### config.mk
export PLATFORM = asap7
export DESIGN_NAME = prod_accumulator_flat
export DESIGN_NICKNAME = d
export VERILOG_FILES = /design/src/rtl/prod_accumulator_if.sv /design/src/rtl/prod_accumulator.sv /design/src/flat_wrapper.sv
export SDC_FILE = /design/constraint.sdc
export NUM_CORES = 1
export LEC_CHECK = 0
export ABC_AREA = 1
export BUFFER_PORTS_ARGS = -buffer_cell BUFx3_ASAP7_75t_R
export CELL_PAD_IN_SITES_DETAIL_PLACEMENT = 2
export CELL_PAD_IN_SITES_GLOBAL_PLACEMENT = 2
export CORE_ASPECT_RATIO = 0.9
export CORE_MARGIN = 1.5
export CORE_UTILIZATION = 35
export CORNER = TC
export CTS_BUF_LIST = BUFx8_ASAP7_75t_R
export DETAILED_ROUTE_END_ITERATION = 8
export PLACE_DENSITY = 0.9
export SYNTH_ARGS = -nofsm -noshare
export SYNTH_HDL_FRONTEND = slang
export SYNTH_SLANG_ARGS = --single-unit
### constraint.sdc
# times in ps, capacitances in fF
create_clock -name clk -period 350 [get_ports clk]
set_input_delay 70 -clock clk [delete_from_list [all_inputs] [get_ports clk]]
set_output_delay 70 -clock clk [all_outputs]
set_load 5 [all_outputs]
### src/rtl/prod_accumulator_if.sv
// Product-in / result-out handshake bundle for prod_accumulator.
// master = upstream multiplier plus result consumer; slave = the accumulator.
interface prod_accumulator_if #(
  parameter int PROD_W = 8,
  parameter int ACC_W  = 12
);
  logic [PROD_W-1:0] prod_in;
  logic              prod_valid;
  logic              prod_ready;
  logic [ACC_W-1:0]  res_data;
  logic              res_valid;
  logic              res_ready;

  modport master (
    output prod_in, prod_valid, res_ready,
    input  prod_ready, res_data, res_valid
  );

  modport slave (
    input  prod_in, prod_valid, res_ready,
    output prod_ready, res_data, res_valid
  );
endinterface

### src/rtl/prod_accumulator.sv
// Multiply-accumulate back end: sums N_TERMS products, then holds the sum until taken.
// Define PROD_ACC_SAT_EN to saturate the accumulator on overflow instead of wrapping.
module prod_accumulator #(
  parameter int PROD_W  = 8,
  parameter int ACC_W   = 12,
  parameter int N_TERMS = 4
) (
  input  logic                clk,
  input  logic                rst,
  input  logic                clear,
  prod_accumulator_if.slave   bus,
  output logic [7:0]          term_cnt,
  output logic                ovf
);

  typedef enum logic [1:0] {IDLE, ACCUM, HOLD} state_t;

  state_t            state;
  logic [ACC_W-1:0]  acc;
  logic [ACC_W-1:0]  acc_nxt;
  logic [ACC_W:0]    sum;
  logic [7:0]        cnt_nxt;
  logic              accept;

  // Handshake outputs come from the state register; rst/clear only ever pull ready low.
  assign bus.prod_ready = !rst && !clear && (state != HOLD);
  assign bus.res_valid  = (state == HOLD);
  assign bus.res_data   = acc;

  assign accept  = bus.prod_valid && bus.prod_ready;
  assign sum     = {1'b0, acc} + {{(ACC_W + 1 - PROD_W){1'b0}}, bus.prod_in};
  assign cnt_nxt = term_cnt + 8'd1;

`ifdef PROD_ACC_SAT_EN
  assign acc_nxt = sum[ACC_W] ? {ACC_W{1'b1}} : sum[ACC_W-1:0];
`else
  assign acc_nxt = sum[ACC_W-1:0];
`endif

  always_ff @(posedge clk or posedge rst) begin
    if (rst) begin
      state    <= IDLE;
      acc      <= '0;
      term_cnt <= '0;
      ovf      <= 1'b0;
    end else if (clear) begin
      state    <= IDLE;
      acc      <= '0;
      term_cnt <= '0;
      ovf      <= 1'b0;
    end else begin
      case (state)
        IDLE, ACCUM: begin
          if (accept) begin
            acc      <= acc_nxt;
            term_cnt <= cnt_nxt;
            if (sum[ACC_W]) ovf <= 1'b1;
            state    <= (cnt_nxt == 8'(N_TERMS)) ? HOLD : ACCUM;
          end
        end
        HOLD: begin
          // Result taken: start the next sum from zero with a fresh overflow flag.
          if (bus.res_ready) begin
            state    <= IDLE;
            acc      <= '0;
            term_cnt <= '0;
            ovf      <= 1'b0;
          end
        end
        default: state <= IDLE;
      endcase
    end
  end

endmodule
### src/flat_wrapper.sv
// flat-port wrapper written by rule: the top's interface ports become plain ports
module prod_accumulator_flat 
#(
  parameter int PROD_W  = 8,
  parameter int ACC_W   = 12,
  parameter int N_TERMS = 4
)
  (clk, rst, clear, term_cnt, ovf, bus_prod_in, bus_prod_valid, bus_res_ready, bus_prod_ready, bus_res_data, bus_res_valid);
  prod_accumulator_if #(.PROD_W(PROD_W), .ACC_W(ACC_W)) bus_i ();
  input  logic clk;
  input  logic rst;
  input  logic clear;
  output logic [7:0] term_cnt;
  output logic ovf;
  input wire logic [$bits(bus_i.prod_in)-1:0] bus_prod_in;
  input wire logic [$bits(bus_i.prod_valid)-1:0] bus_prod_valid;
  input wire logic [$bits(bus_i.res_ready)-1:0] bus_res_ready;
  output wire logic [$bits(bus_i.prod_ready)-1:0] bus_prod_ready;
  output wire logic [$bits(bus_i.res_data)-1:0] bus_res_data;
  output wire logic [$bits(bus_i.res_valid)-1:0] bus_res_valid;
  assign bus_i.prod_in = bus_prod_in;
  assign bus_i.prod_valid = bus_prod_valid;
  assign bus_i.res_ready = bus_res_ready;
  assign bus_prod_ready = bus_i.prod_ready;
  assign bus_res_data = bus_i.res_data;
  assign bus_res_valid = bus_i.res_valid;
  prod_accumulator #(.PROD_W(PROD_W), .ACC_W(ACC_W), .N_TERMS(N_TERMS)) u_core (.clk(clk), .rst(rst), .clear(clear), .bus(bus_i), .term_cnt(term_cnt), .ovf(ovf));
endmodule
### asap7_excerpts/config.mk
# Excerpt of asap7/config.mk
# The design's config.mk overrides what is set with ?=.
export DONT_USE_CELLS          = *x1p*_ASAP7* *xp*_ASAP7*
export DONT_USE_CELLS          += SDF* ICG*
export MIN_ROUTING_LAYER       ?= M2
export MIN_CLK_ROUTING_LAYER   ?= M4
export MAX_ROUTING_LAYER       ?= M7
### asap7_excerpts/tech.lef
# Excerpt of asap7/lef/asap7_tech_1x_201209.lef
LAYER M1
  TYPE ROUTING ;
  DIRECTION VERTICAL ;
  PITCH 0.036 ;
  WIDTH 0.018 ;
END M1
LAYER M2
  TYPE ROUTING ;
  DIRECTION HORIZONTAL ;
  WIDTH 0.018 ;
  PITCH 0.045 0.036 ;
END M2
LAYER M3
  TYPE ROUTING ;
  DIRECTION VERTICAL ;
  PITCH 0.036 ;
  WIDTH 0.018 ;
END M3
LAYER M4
  TYPE ROUTING ;
  DIRECTION HORIZONTAL ;
  PITCH 0.048 ;
  WIDTH 0.024 ;
END M4
LAYER M5
  TYPE ROUTING ;
  DIRECTION VERTICAL ;
  PITCH 0.048 ;
  WIDTH 0.024 ;
END M5
LAYER M6
  TYPE ROUTING ;
  DIRECTION HORIZONTAL ;
  PITCH 0.064 ;
  WIDTH 0.032 ;
END M6
LAYER M7
  TYPE ROUTING ;
  DIRECTION VERTICAL ;
  PITCH 0.064 ;
  WIDTH 0.032 ;
  TYPE ROUTING ;
  DIRECTION VERTICAL ;
END M7
# Excerpt of asap7/lef/asap7sc7p5t_28_R_1x_220121a.lef
SITE asap7sc7p5t
  CLASS CORE ;
  SIZE 0.054 BY 0.270 ;
END asap7sc7p5t
### asap7_excerpts/setRC.tcl
# Excerpt of asap7/setRC.tcl
# Resistance in kohm and capacitance in fF, per um of wire. Final timing uses extracted values instead.
set_layer_rc -layer M2 -resistance 4.62311E-02 -capacitance 1.84542E-01
set_layer_rc -layer M3 -resistance 3.63251E-02 -capacitance 1.53955E-01
set_layer_rc -layer M4 -resistance 2.03083E-02 -capacitance 1.89434E-01
set_layer_rc -layer M5 -resistance 1.93005E-02 -capacitance 1.71593E-01
set_layer_rc -layer M6 -resistance 1.18619E-02 -capacitance 1.76146E-01
set_layer_rc -layer M7 -resistance 1.25311E-02 -capacitance 1.47030E-01
set_wire_rc -signal -resistance 3.23151E-02 -capacitance 1.73323E-01
set_wire_rc -clock -resistance 5.13971E-02 -capacitance 1.44549E-01
### asap7_excerpts/cells.lib
/* An excerpt, not the whole library; the values are those that the flow read. Cells: for some kinds
   of gate, the type with the most instances after synthesis (run 1). Some cells of the worst setup
   path after synthesis (run 1) are included. Delay tables are given for some arcs of that path, cut
   to the rows and columns near its slews and loads. Further tables are examples, with their first
   few index points only. Units and nominal conditions, the same in each file, are given once.
   Everything else is left out. */
/* asap7/lib/NLDM/asap7sc7p5t_AO_RVT_TT_nldm_211120.lib.gz */
library (asap7sc7p5t_AO_RVT_TT_nldm_211120) {
  delay_model : table_lookup;
  capacitive_load_unit (1,ff);
  leakage_power_unit : "1pW";
  time_unit : "1ps";
  voltage_unit : "1V";
  nom_temperature : 25;
  nom_voltage : 0.7;
  operating_conditions (PVT_0P7V_25C) {
    process : 1;
    temperature : 25;
    voltage : 0.7;
  }
  lu_table_template (delay_template_7x7_x1) {
    variable_1 : input_net_transition;
    variable_2 : total_output_net_capacitance;
  }
  cell (AOI21x1_ASAP7_75t_R) {
    area : 0.11664;
    pin (Y) {
      direction : output;
      function : "(!A1 * !B) + (!A2 * !B)";
      max_capacitance : 23.04;
      timing () {
        related_pin : "A2";
        timing_sense : negative_unate;
        timing_type : combinational;
        cell_rise (delay_template_7x7_x1) {
          index_1 ("10, 20, 40, 80");
          index_2 ("0.36, 0.72, 1.44, 2.88, 5.76");
          values ( \
            "10.205, 11.6247, 14.4887, 20.0967, 31.2791", \
            "12.4691, 14.1163, 17.1697, 22.8172, 33.9947", \
            "15.6743, 17.6764, 21.3561, 27.8388, 39.3208", \
            "20.0445, 22.7222, 27.3163, 35.4464, 48.9634" \
          );
        }
      }
    }
    pin (A1) {
      direction : input;
      capacitance : 1.11252;
    }
    pin (A2) {
      direction : input;
      capacitance : 0.963289;
    }
    pin (B) {
      direction : input;
      capacitance : 1.13437;
    }
  }
}
/* asap7/lib/NLDM/asap7sc7p5t_INVBUF_RVT_TT_nldm_220122.lib.gz */
library (asap7sc7p5t_INVBUF_RVT_TT_nldm_211120) {
  lu_table_template (delay_template_7x7_x1) {
    variable_1 : input_net_transition;
    variable_2 : total_output_net_capacitance;
  }
  cell (INVx1_ASAP7_75t_R) {
    area : 0.04374;
    leakage_power () {
      value : 51.1588;
    }
    pin (Y) {
      direction : output;
      function : "!A";
      max_capacitance : 46.08;
      timing () {
        related_pin : "A";
        timing_sense : negative_unate;
        timing_type : combinational;
        cell_rise (delay_template_7x7_x1) {
          index_1 ("5, 10");
          index_2 ("11.52, 23.04");
          values ( \
            "49.6911, 95.0852", \
            "51.4415, 96.774" \
          );
        }
      }
    }
    pin (A) {
      direction : input;
      capacitance : 0.619928;
    }
  }
}
/* asap7/lib/NLDM/asap7sc7p5t_OA_RVT_TT_nldm_211120.lib.gz */
library (asap7sc7p5t_OA_RVT_TT_nldm_211120) {
  cell (OAI21x1_ASAP7_75t_R) {
    area : 0.11664;
    leakage_power () {
      value : 140.085;
    }
    pin (Y) {
      direction : output;
      function : "(!A1 * !A2) + (!B)";
      max_capacitance : 46.08;
    }
    pin (A1) {
      direction : input;
      capacitance : 1.1124;
    }
    pin (A2) {
      direction : input;
      capacitance : 0.952497;
    }
    pin (B) {
      direction : input;
      capacitance : 1.25069;
    }
  }
}
/* asap7/lib/NLDM/asap7sc7p5t_SEQ_RVT_TT_nldm_220123.lib */
library (asap7sc7p5t_SEQ_RVT_TT_nldm_220123) {
  power_lut_template (passive_power_template_7x1) {
    variable_1 : input_transition_time;
  }
  cell (DFFASRHQNx1_ASAP7_75t_R) {
    area : 0.37908;
    leakage_power () {
      value : 288.555;
    }
    pin (QN) {
      direction : output;
      function : "IQN";
      max_capacitance : 46.08;
    }
    pin (CLK) {
      direction : input;
      capacitance : 0.462899;
      internal_power () {
        when : "(!D * !RESETN * !SETN * !QN)";
        rise_power (passive_power_template_7x1) {
          index_1 ("5, 10, 20");
          values ( \
            "0.267014, 0.264108, 0.259228" \
          );
        }
      }
    }
    pin (D) {
      direction : input;
      capacitance : 0.561679;
    }
    pin (RESETN) {
      direction : input;
      capacitance : 0.73979;
    }
    pin (SETN) {
      direction : input;
      capacitance : 1.07945;
    }
    ff (IQN,IQNN) {
      clear : "!SETN";
      clocked_on : "CLK";
      next_state : "!D";
      preset : "!RESETN";
    }
  }
}
/* asap7/lib/NLDM/asap7sc7p5t_SIMPLE_RVT_TT_nldm_211120.lib.gz */
library (asap7sc7p5t_SIMPLE_RVT_TT_nldm_211120) {
  lu_table_template (delay_template_7x7_x1) {
    variable_1 : input_net_transition;
    variable_2 : total_output_net_capacitance;
  }
  power_lut_template (power_template_7x7_x1) {
    variable_1 : input_transition_time;
    variable_2 : total_output_net_capacitance;
  }
  cell (NAND2x1_ASAP7_75t_R) {
    area : 0.08748;
    leakage_power () {
      value : 91.2355;
    }
    pin (Y) {
      direction : output;
      function : "(!A) + (!B)";
      max_capacitance : 46.08;
    }
    pin (A) {
      direction : input;
      capacitance : 0.990183;
    }
    pin (B) {
      direction : input;
      capacitance : 0.990331;
    }
  }
  cell (NAND2x2_ASAP7_75t_R) {
    area : 0.1458;
    pin (Y) {
      direction : output;
      function : "(!A) + (!B)";
      max_capacitance : 92.16;
      timing () {
        related_pin : "B";
        timing_sense : negative_unate;
        timing_type : combinational;
        cell_fall (delay_template_7x7_x1) {
          index_1 ("40, 80, 160");
          index_2 ("1.44, 2.88, 5.76");
          values ( \
            "13.0418, 17.0663, 23.338", \
            "16.1875, 21.5632, 30.1308", \
            "19.5109, 26.8865, 38.7054" \
          );
        }
      }
    }
    pin (A) {
      direction : input;
      capacitance : 1.92205;
    }
    pin (B) {
      direction : input;
      capacitance : 2.03952;
    }
  }
  cell (NOR2x1_ASAP7_75t_R) {
    area : 0.08748;
    leakage_power () {
      value : 82.0628;
    }
    pin (Y) {
      direction : output;
      function : "(!A * !B)";
      max_capacitance : 46.08;
      timing () {
        related_pin : "A";
        timing_sense : negative_unate;
        timing_type : combinational;
        cell_rise (delay_template_7x7_x1) {
          index_1 ("20, 40, 80");
          index_2 ("2.88, 5.76");
          values ( \
            "22.4117, 33.688", \
            "27.3509, 39.1046", \
            "34.468, 48.3573" \
          );
        }
      }
      internal_power () {
        related_pin : "B";
        rise_power (power_template_7x7_x1) {
          index_1 ("5, 10");
          index_2 ("0.72, 1.44, 2.88");
          values ( \
            "0.228081, 0.232551, 0.235763", \
            "0.22085, 0.227728, 0.229636" \
          );
        }
      }
    }
    pin (A) {
      direction : input;
      capacitance : 1.00136;
    }
    pin (B) {
      direction : input;
      capacitance : 1.01718;
    }
  }
}
======== Use of the excerpt's cells after synthesis (run 1) ========
cells by type
  library cell                   count  total area (sq um)
  NOR2x1                         42     3.674
  INVx1                          39     1.706
  NAND2x1                        32     2.799
  DFFASRHQNx1                    23     8.719
  OAI21x1                        22     2.566
  AOI21x1                        18     2.100
  NAND2x2                        1      0.146
  types not in the excerpt (19)  71     7.844
  total                          248    29.554

======== Slew, load and delay along the worst setup path after synthesis (run 1) ========
No wires, ideal clock.
start of the path
  kind .................................... in2reg
  input arrival ........................... 70.0 ps
arcs
  library cell  arc      edge in and out  slew at the input (ps)  output load (fF)  arc delay (ps)
  INVx1         A to Y   fall to rise     0.0                     18.28             74.6
  NAND3x1       B to Y   rise to fall     161.1                   2.57              32.7
  AOI21x1       A2 to Y  fall to rise     41.8                    4.62              35.2
  NAND2x2       B to Y   rise to fall     49.7                    4.33              21.6
  NOR2x1        A to Y   fall to rise     25.9                    3.93              28.0
  NAND2x1       B to Y   rise to fall     40.6                    0.96              14.3
  AOI21x1       A2 to Y  fall to rise     16.6                    0.56              12.6
at the end point
  arrival time ............................ 289.0 ps
  data required time ...................... 321.9 ps
  path slack .............................. 32.9 ps

==> impl_metrics.yaml, run 1 <==
outcome:
  status: "finished clean"
worst_setup_path:
  critical_path_class: "register to register"
  critPathArrivalTime_ps: 339
  critical_path.max_fanout: 6
  cp-start-kind: "register"
  crit_required_ps: 380
  endpoint_kind: "register"
synth:
  synth_cells: 248
  syn_area_um2: 29.6
  avgSynthCellArea_um2: 0.119
  seq_area_frac_synth_pct: 29.5
  ys_ff_latch: 23
  synth_cell_types: 26
  ys.warnings.count: 1
finish:
  final_cell_mix: "NOR2x1 (42), INVx1 (40), BUFx3 (38)"
  seq_area_um2: 8.72
  nNetsFinal: 321
  n_fill_cell: 563
  layout_commonest_cell: "NOR2x1"
  drive_above_1_share_pct: 23.8
  area_delta_synth_final_pct: 21.0
  antenna_cells: 0
  fin_util_pct: 44.2
  finalNonFillerCells: 369
  multi_input_area_um2: 18.2
job:
  cap_violations: 0
hold_path:
  hp-class: "register to register"
clock_network:
  clockRootBuffer: "BUFx8"
  cts.htree.levels: 1
  clk_latency_ps: 46
  cts_hold_buf: 0
  cts.path.max_buffers: 2
  clk_pin_slew_worst_paths_ps: 17
  post_cts_resized: 0
  cts_buffers: 3
  cts.sinks: 23
  cts_tree: "built"
  post_cts.repair.setup_buffers: 0
placement:
  hpwl_um: 571
  place.gp.congestion: 0.509
  portBuffers: 35
  dp.cells: 365
pwr:
  power.density_nw_per_um2: 6770
  peakVddDrop_mv: 2.25
  leakage_uw: 0.0273
  design_power_total_uw: 242
route:
  dr_wl_m3_um: 323
  wire_per_inst_um: 1.85
  drt_iter0_drc: 39
  wl_m4_um: 51
  via_per_inst: 6.07
  ant_nets: 0
  wirelength_um: 683
  wl_m2_um: 292
  drc_errors: 0
  dr.pass1.iters: 2
  vias: 2238
sta:
  finalHoldViolations: 0
  fin_skew_ps: 1.73
  tns_ps: 0
  max_freq_ghz: 3.24
  min_period_ps: 309
  finalSetupViolCount: 0
  tightest_slew_ps: 79.5
  rsz0062_at_grt: "no"
  holdWs_ps: 57.1
  slew_violations: 0
  slew_headroom_pct: 75.1
  min_period_over_period_pct: 88.3
grt:
  grt_max_degree: 24
  grt_pass1_wl_mm: 1.12
  grt_use_m3_pct: 11.5
  busiest_layer: "M2"
  grt_pass1_vias: 2275
  overflow: 0
  grtUsageTotal_pct: 5.75
  grt_use_m2_pct: 13.4
  use_m4_pct: 1.90
floorplan:
  die_w_um: 12.7
  dieArea_um2: 149
  die_h_um: 11.7
  core_um2: 80.9
  initial_core_util_pct: 36.5
  rows: 31
  boundaryPins: 36
[kinds of logic (layout without fill, tap and decap cells)]
family	count (synthesis)	in the layout	synth area share, %
simple gates	97	97	30.9
xor+xnor	13	13	7.05
other cells	1	23	0.148
compound gates	64	64	23.7
flops	23	23	29.5
buf+inv	50	87	8.63
[critical path: stages, from the launching register on]
cell and delay, ps:
DFFASRHQNx1 84, OAI21x1 47, NOR3x1 28, OAI21x1 22, NOR2x1 32, INVx1 42
OAI21x1 22, NOR2x1 14
[flip-flops by register name (all words and copies together) (netlist names)]
| register | count |
|---|---|
| u_core.bus.res_data | 12 |
| u_core.term_cnt | 8 |
| u_core.state | 2 |
| u_core.ovf | 1 |
[where the power goes]
group	switching (µW)	internal (µW)
Combinational	69.8	45.6
Sequential	10.6	60.8
Clock	25.4	29.8
[Yosys cell counts, drive strengths merged]
library cell / count / area, µm²
TIEHI: 1 / 0.0437
AO21: 14 / 1.22
AND2: 4 / 0.350
NAND3: 5 / 0.802
XOR2: 8 / 1.28
INV: 45 / 2.08
NAND2: 33 / 2.95
OR4: 1 / 0.102
OAI21: 22 / 2.57
AOI21: 18 / 2.10
AND4: 1 / 0.102
BUF: 5 / 0.467
AND3: 8 / 0.700
DFFASRHQN: 23 / 8.72
AO22: 2 / 0.262
OA21: 7 / 0.714
XNOR2: 5 / 0.802
NOR2: 43 / 3.82
OAI22: 1 / 0.146
NOR3: 2 / 0.321
[final timing paths]
check / startpoint / end / slack [ps] / cells past startpoint
max: u_core.state[1]$_DFFE_PP0P_ / u_core.bus.res_data[9]$_DFFE_PP0P_ / 41 / 7
min reg2reg: u_core.term_cnt[7]$_DFFE_PP0P_ / u_core.term_cnt[7]$_DFFE_PP0P_ / 57 / 1
max in group asynchronous: rst / u_core.bus.res_data[0]$_DFFE_PP0P_ / 260 / 3
min: u_core.term_cnt[7]$_DFFE_PP0P_ / u_core.term_cnt[7]$_DFFE_PP0P_ / 57 / 1
max reg2reg: u_core.state[1]$_DFFE_PP0P_ / u_core.bus.res_data[9]$_DFFE_PP0P_ / 41 / 7
min in group asynchronous: rst / u_core.state[0]$_DFFE_PP0P_ / 66 / 3
[cell type report]
type / count / share of cell area (%)
Clock inverter: 1 / 0.122
Timing Repair Buffer: 38 / 9.30
Tie cell: 23 / 2.81
Clock buffer: 3 / 1.47
Sequential cell: 23 / 24.4
Multi-Input combinational cell: 174 / 51.0
Tap cell: 62 / 5.06
Inverter: 45 / 5.83
[layer usage]
layer	up-vias	part of all wire, %
M1	873	-
M2	1249	43
M3	98	47
M4	18	7.5
M5	0	2.3
M6	0	0
M7	-	0
[stage by stage]
stage | area, µm² | worst slack [ps]
2_1_floorplan | 30.5 | 32.9
3_3_place_gp | 35.2 | 42.8
4_1_cts | 35.8 | 39.1
6_report | 35.8 | 41.0
5_1_grt | 35.8 | 26.1
3_5_place_dp | 35.2 | 37.5
No activity file was read; power rests on OpenSTA's default activity.
==> run 2, diff against run 1 <==
--- a/config.mk
+++ b/config.mk
@@ -11,11 +11,12 @@
 export CELL_PAD_IN_SITES_GLOBAL_PLACEMENT = 2
 export CORE_ASPECT_RATIO = 0.9
 export CORE_MARGIN = 1.5
-export CORE_UTILIZATION = 35
+export CORE_UTILIZATION = 30
 export CORNER = TC
 export CTS_BUF_LIST = BUFx8_ASAP7_75t_R
 export DETAILED_ROUTE_END_ITERATION = 8
-export PLACE_DENSITY = 0.9
+export GPL_TIMING_DRIVEN = 0
+export PLACE_DENSITY = 0.81
 export SYNTH_ARGS = -nofsm -noshare
 export SYNTH_HDL_FRONTEND = slang
 export SYNTH_SLANG_ARGS = --single-unit
==> impl_metrics.yaml, run 2 (synthesized netlist as in run 1, its figures left out) <==
grt:
  grt_pass1_vias: 2276
  grtUsageTotal_pct: 5.10
  grt_max_degree: 25
  overflow: 0
  grt_pass1_wl_mm: 1.11
sta:
  min_period_over_period_pct: 88.4
  slew_headroom_pct: 66.1
  fin_skew_ps: 1.75
  finalSetupViolCount: 0
  tns_ps: 0
  finalHoldViolations: 0
  min_period_ps: 309
  rsz0062_at_grt: "no"
  holdWs_ps: 49.8
  tightest_slew_ps: 109
  slew_violations: 0
  max_freq_ghz: 3.23
worst_setup_path:
  critical_path_class: "register to register"
  critPathArrivalTime_ps: 339
  cp_top_family: "compound AO/OA/AOI/OAI gates"
  timing.critical_path.buf_inv: 1
  endpoint_kind: "register"
  cpMaxStageDelayCell: "DFFASRHQNx1"
  path_cells: "OAI21x1 > NOR3x1 > OAI21x1 > NOR2x1 > INVx1 > OAI21x1 > NOR2x1"
  crit_required_ps: 379
  cp_common_cell: "OAI21x1"
  critical_path.max_fanout: 6
  slowest_delay_ps: 85
  cp-start-kind: "register"
clock_network:
  clk_latency_ps: 46
  clockRootBuffer: "BUFx8"
  cts_hold_buf: 0
  clk_pin_slew_worst_paths_ps: 17
  cts.path.max_buffers: 2
  cts.htree.levels: 1
  cts_tree: "built"
  cts.sinks: 23
  cts_buffers: 3
placement:
  place.gp.congestion: 0.512
  place_area_um2: 35.6
  portBuffers: 35
  hpwl_um: 572
floorplan:
  boundaryPins: 36
  die_w_um: 13.5
  core_um2: 95.7
  dieArea_um2: 167
  initial_core_util_pct: 30.9
  rows: 34
  die_h_um: 12.4
route:
  dr.pass1.iters: 2
  wirelength_um: 670
  ant_nets: 0
  vias: 2172
  drt_iter0_drc: 31
  wire_per_inst_um: 1.78
  drc_errors: 0
  via_per_inst: 5.76
finish:
  area_delta_synth_final_pct: 22.3
  layout_commonest_cell: "NOR2x1"
  antenna_cells: 0
  design_area_um2: 36.2
  n_fill_cell: 626
  final_cell_mix: "NOR2x1 (42), INVx1 (38), BUFx3 (37)"
  fin_util_pct: 37.8
  drive_above_1_share_pct: 24.9
  nNetsFinal: 323
  largest_reg_flops: 12
hold_path:
  hp-class: "input port to async pin"
pwr:
  power.density_nw_per_um2: 6740
  leakage_uw: 0.0278
  peakVddDrop_mv: 2.02
outcome:
  status: "finished clean"
job:
  cap_violations: 0
==> run 2: cell types whose count changed in the layout (fill, tap and decap cells not counted) <==
cell | previous run | this run
BUFx2 | 0 | 2
BUFx3 | 38 | 37
BUFx6f | 0 | 1
INVx1 | 40 | 38
INVx2 | 4 | 6
==> run 2: per-stage QoR <==
step           total power (µW)  cells  setup WS [ps]
2_1_floorplan               163    270           32.9
3_3_place_gp                189    373          -35.1
3_5_place_dp                190    373          -37.0
6_report                    244    377           40.6
4_1_cts                     247    377           12.8
5_1_grt                     255    377           29.3
==> run 2: metal layers <==
metal  part of all wire, %  global-route usage (%)  wire length [µm]
M7                       0                       0                 0
M6                       0                       0                 0
M5                     2.5                    1.02                17
M4                     6.0                    1.62                40
M3                      49                    10.7               326
M2                      43                    11.3               286
==> run 2: layout make-up <==
type                       count  area [µm²]  share of cell area [%]
multi-input combinational    174        18.2                    50.4
sequential                    23        8.72                    24.1
timing repair buffer          35        3.06                    8.47
inverter                      45        2.10                    5.81
tap                           68        1.98                    5.48
tie                           23        1.01                    2.78
clock buffer                   3       0.525                    1.45
buffer                         5       0.467                    1.29
clock inverter                 1      0.0583                   0.161
==> run 2: what timing repair did <==
item,4_1_cts,5_1_grt
resized for setup,0,1
setup endpoints to repair,0,6
setup buffers,0,0
==> run 2: report_power, final <==
group	switching, µW	leakage, µW	internal (µW)	total [µW]
clock	26.0	0.000767	30.0	56.0
combinational	71.8	0.0236	46.5	118
sequential	8.63	0.00339	60.7	69.3
==> run 2: path summary, 6_finish.rpt <==
kind                                                     start                            endpoint  slack, ps  cells past startpoint
min in group clk                                 bus_res_ready         u_core.state[1]$_DFFE_PP0P_         55                      3
worst max register to register     u_core.state[1]$_DFFE_PP0P_  u_core.bus.res_data[9]$_DFFE_PP0P_         41                      7
worst max-delay path               u_core.state[1]$_DFFE_PP0P_  u_core.bus.res_data[9]$_DFFE_PP0P_         41                      7
worst min-delay path                                       rst  u_core.bus.res_data[1]$_DFFE_PP0P_         50                      2
worst min register to register  u_core.term_cnt[7]$_DFFE_PP0P_      u_core.term_cnt[7]$_DFFE_PP0P_         57                      1
max in group asynchronous                                  rst         u_core.state[1]$_DFFE_PP0P_        274                      2
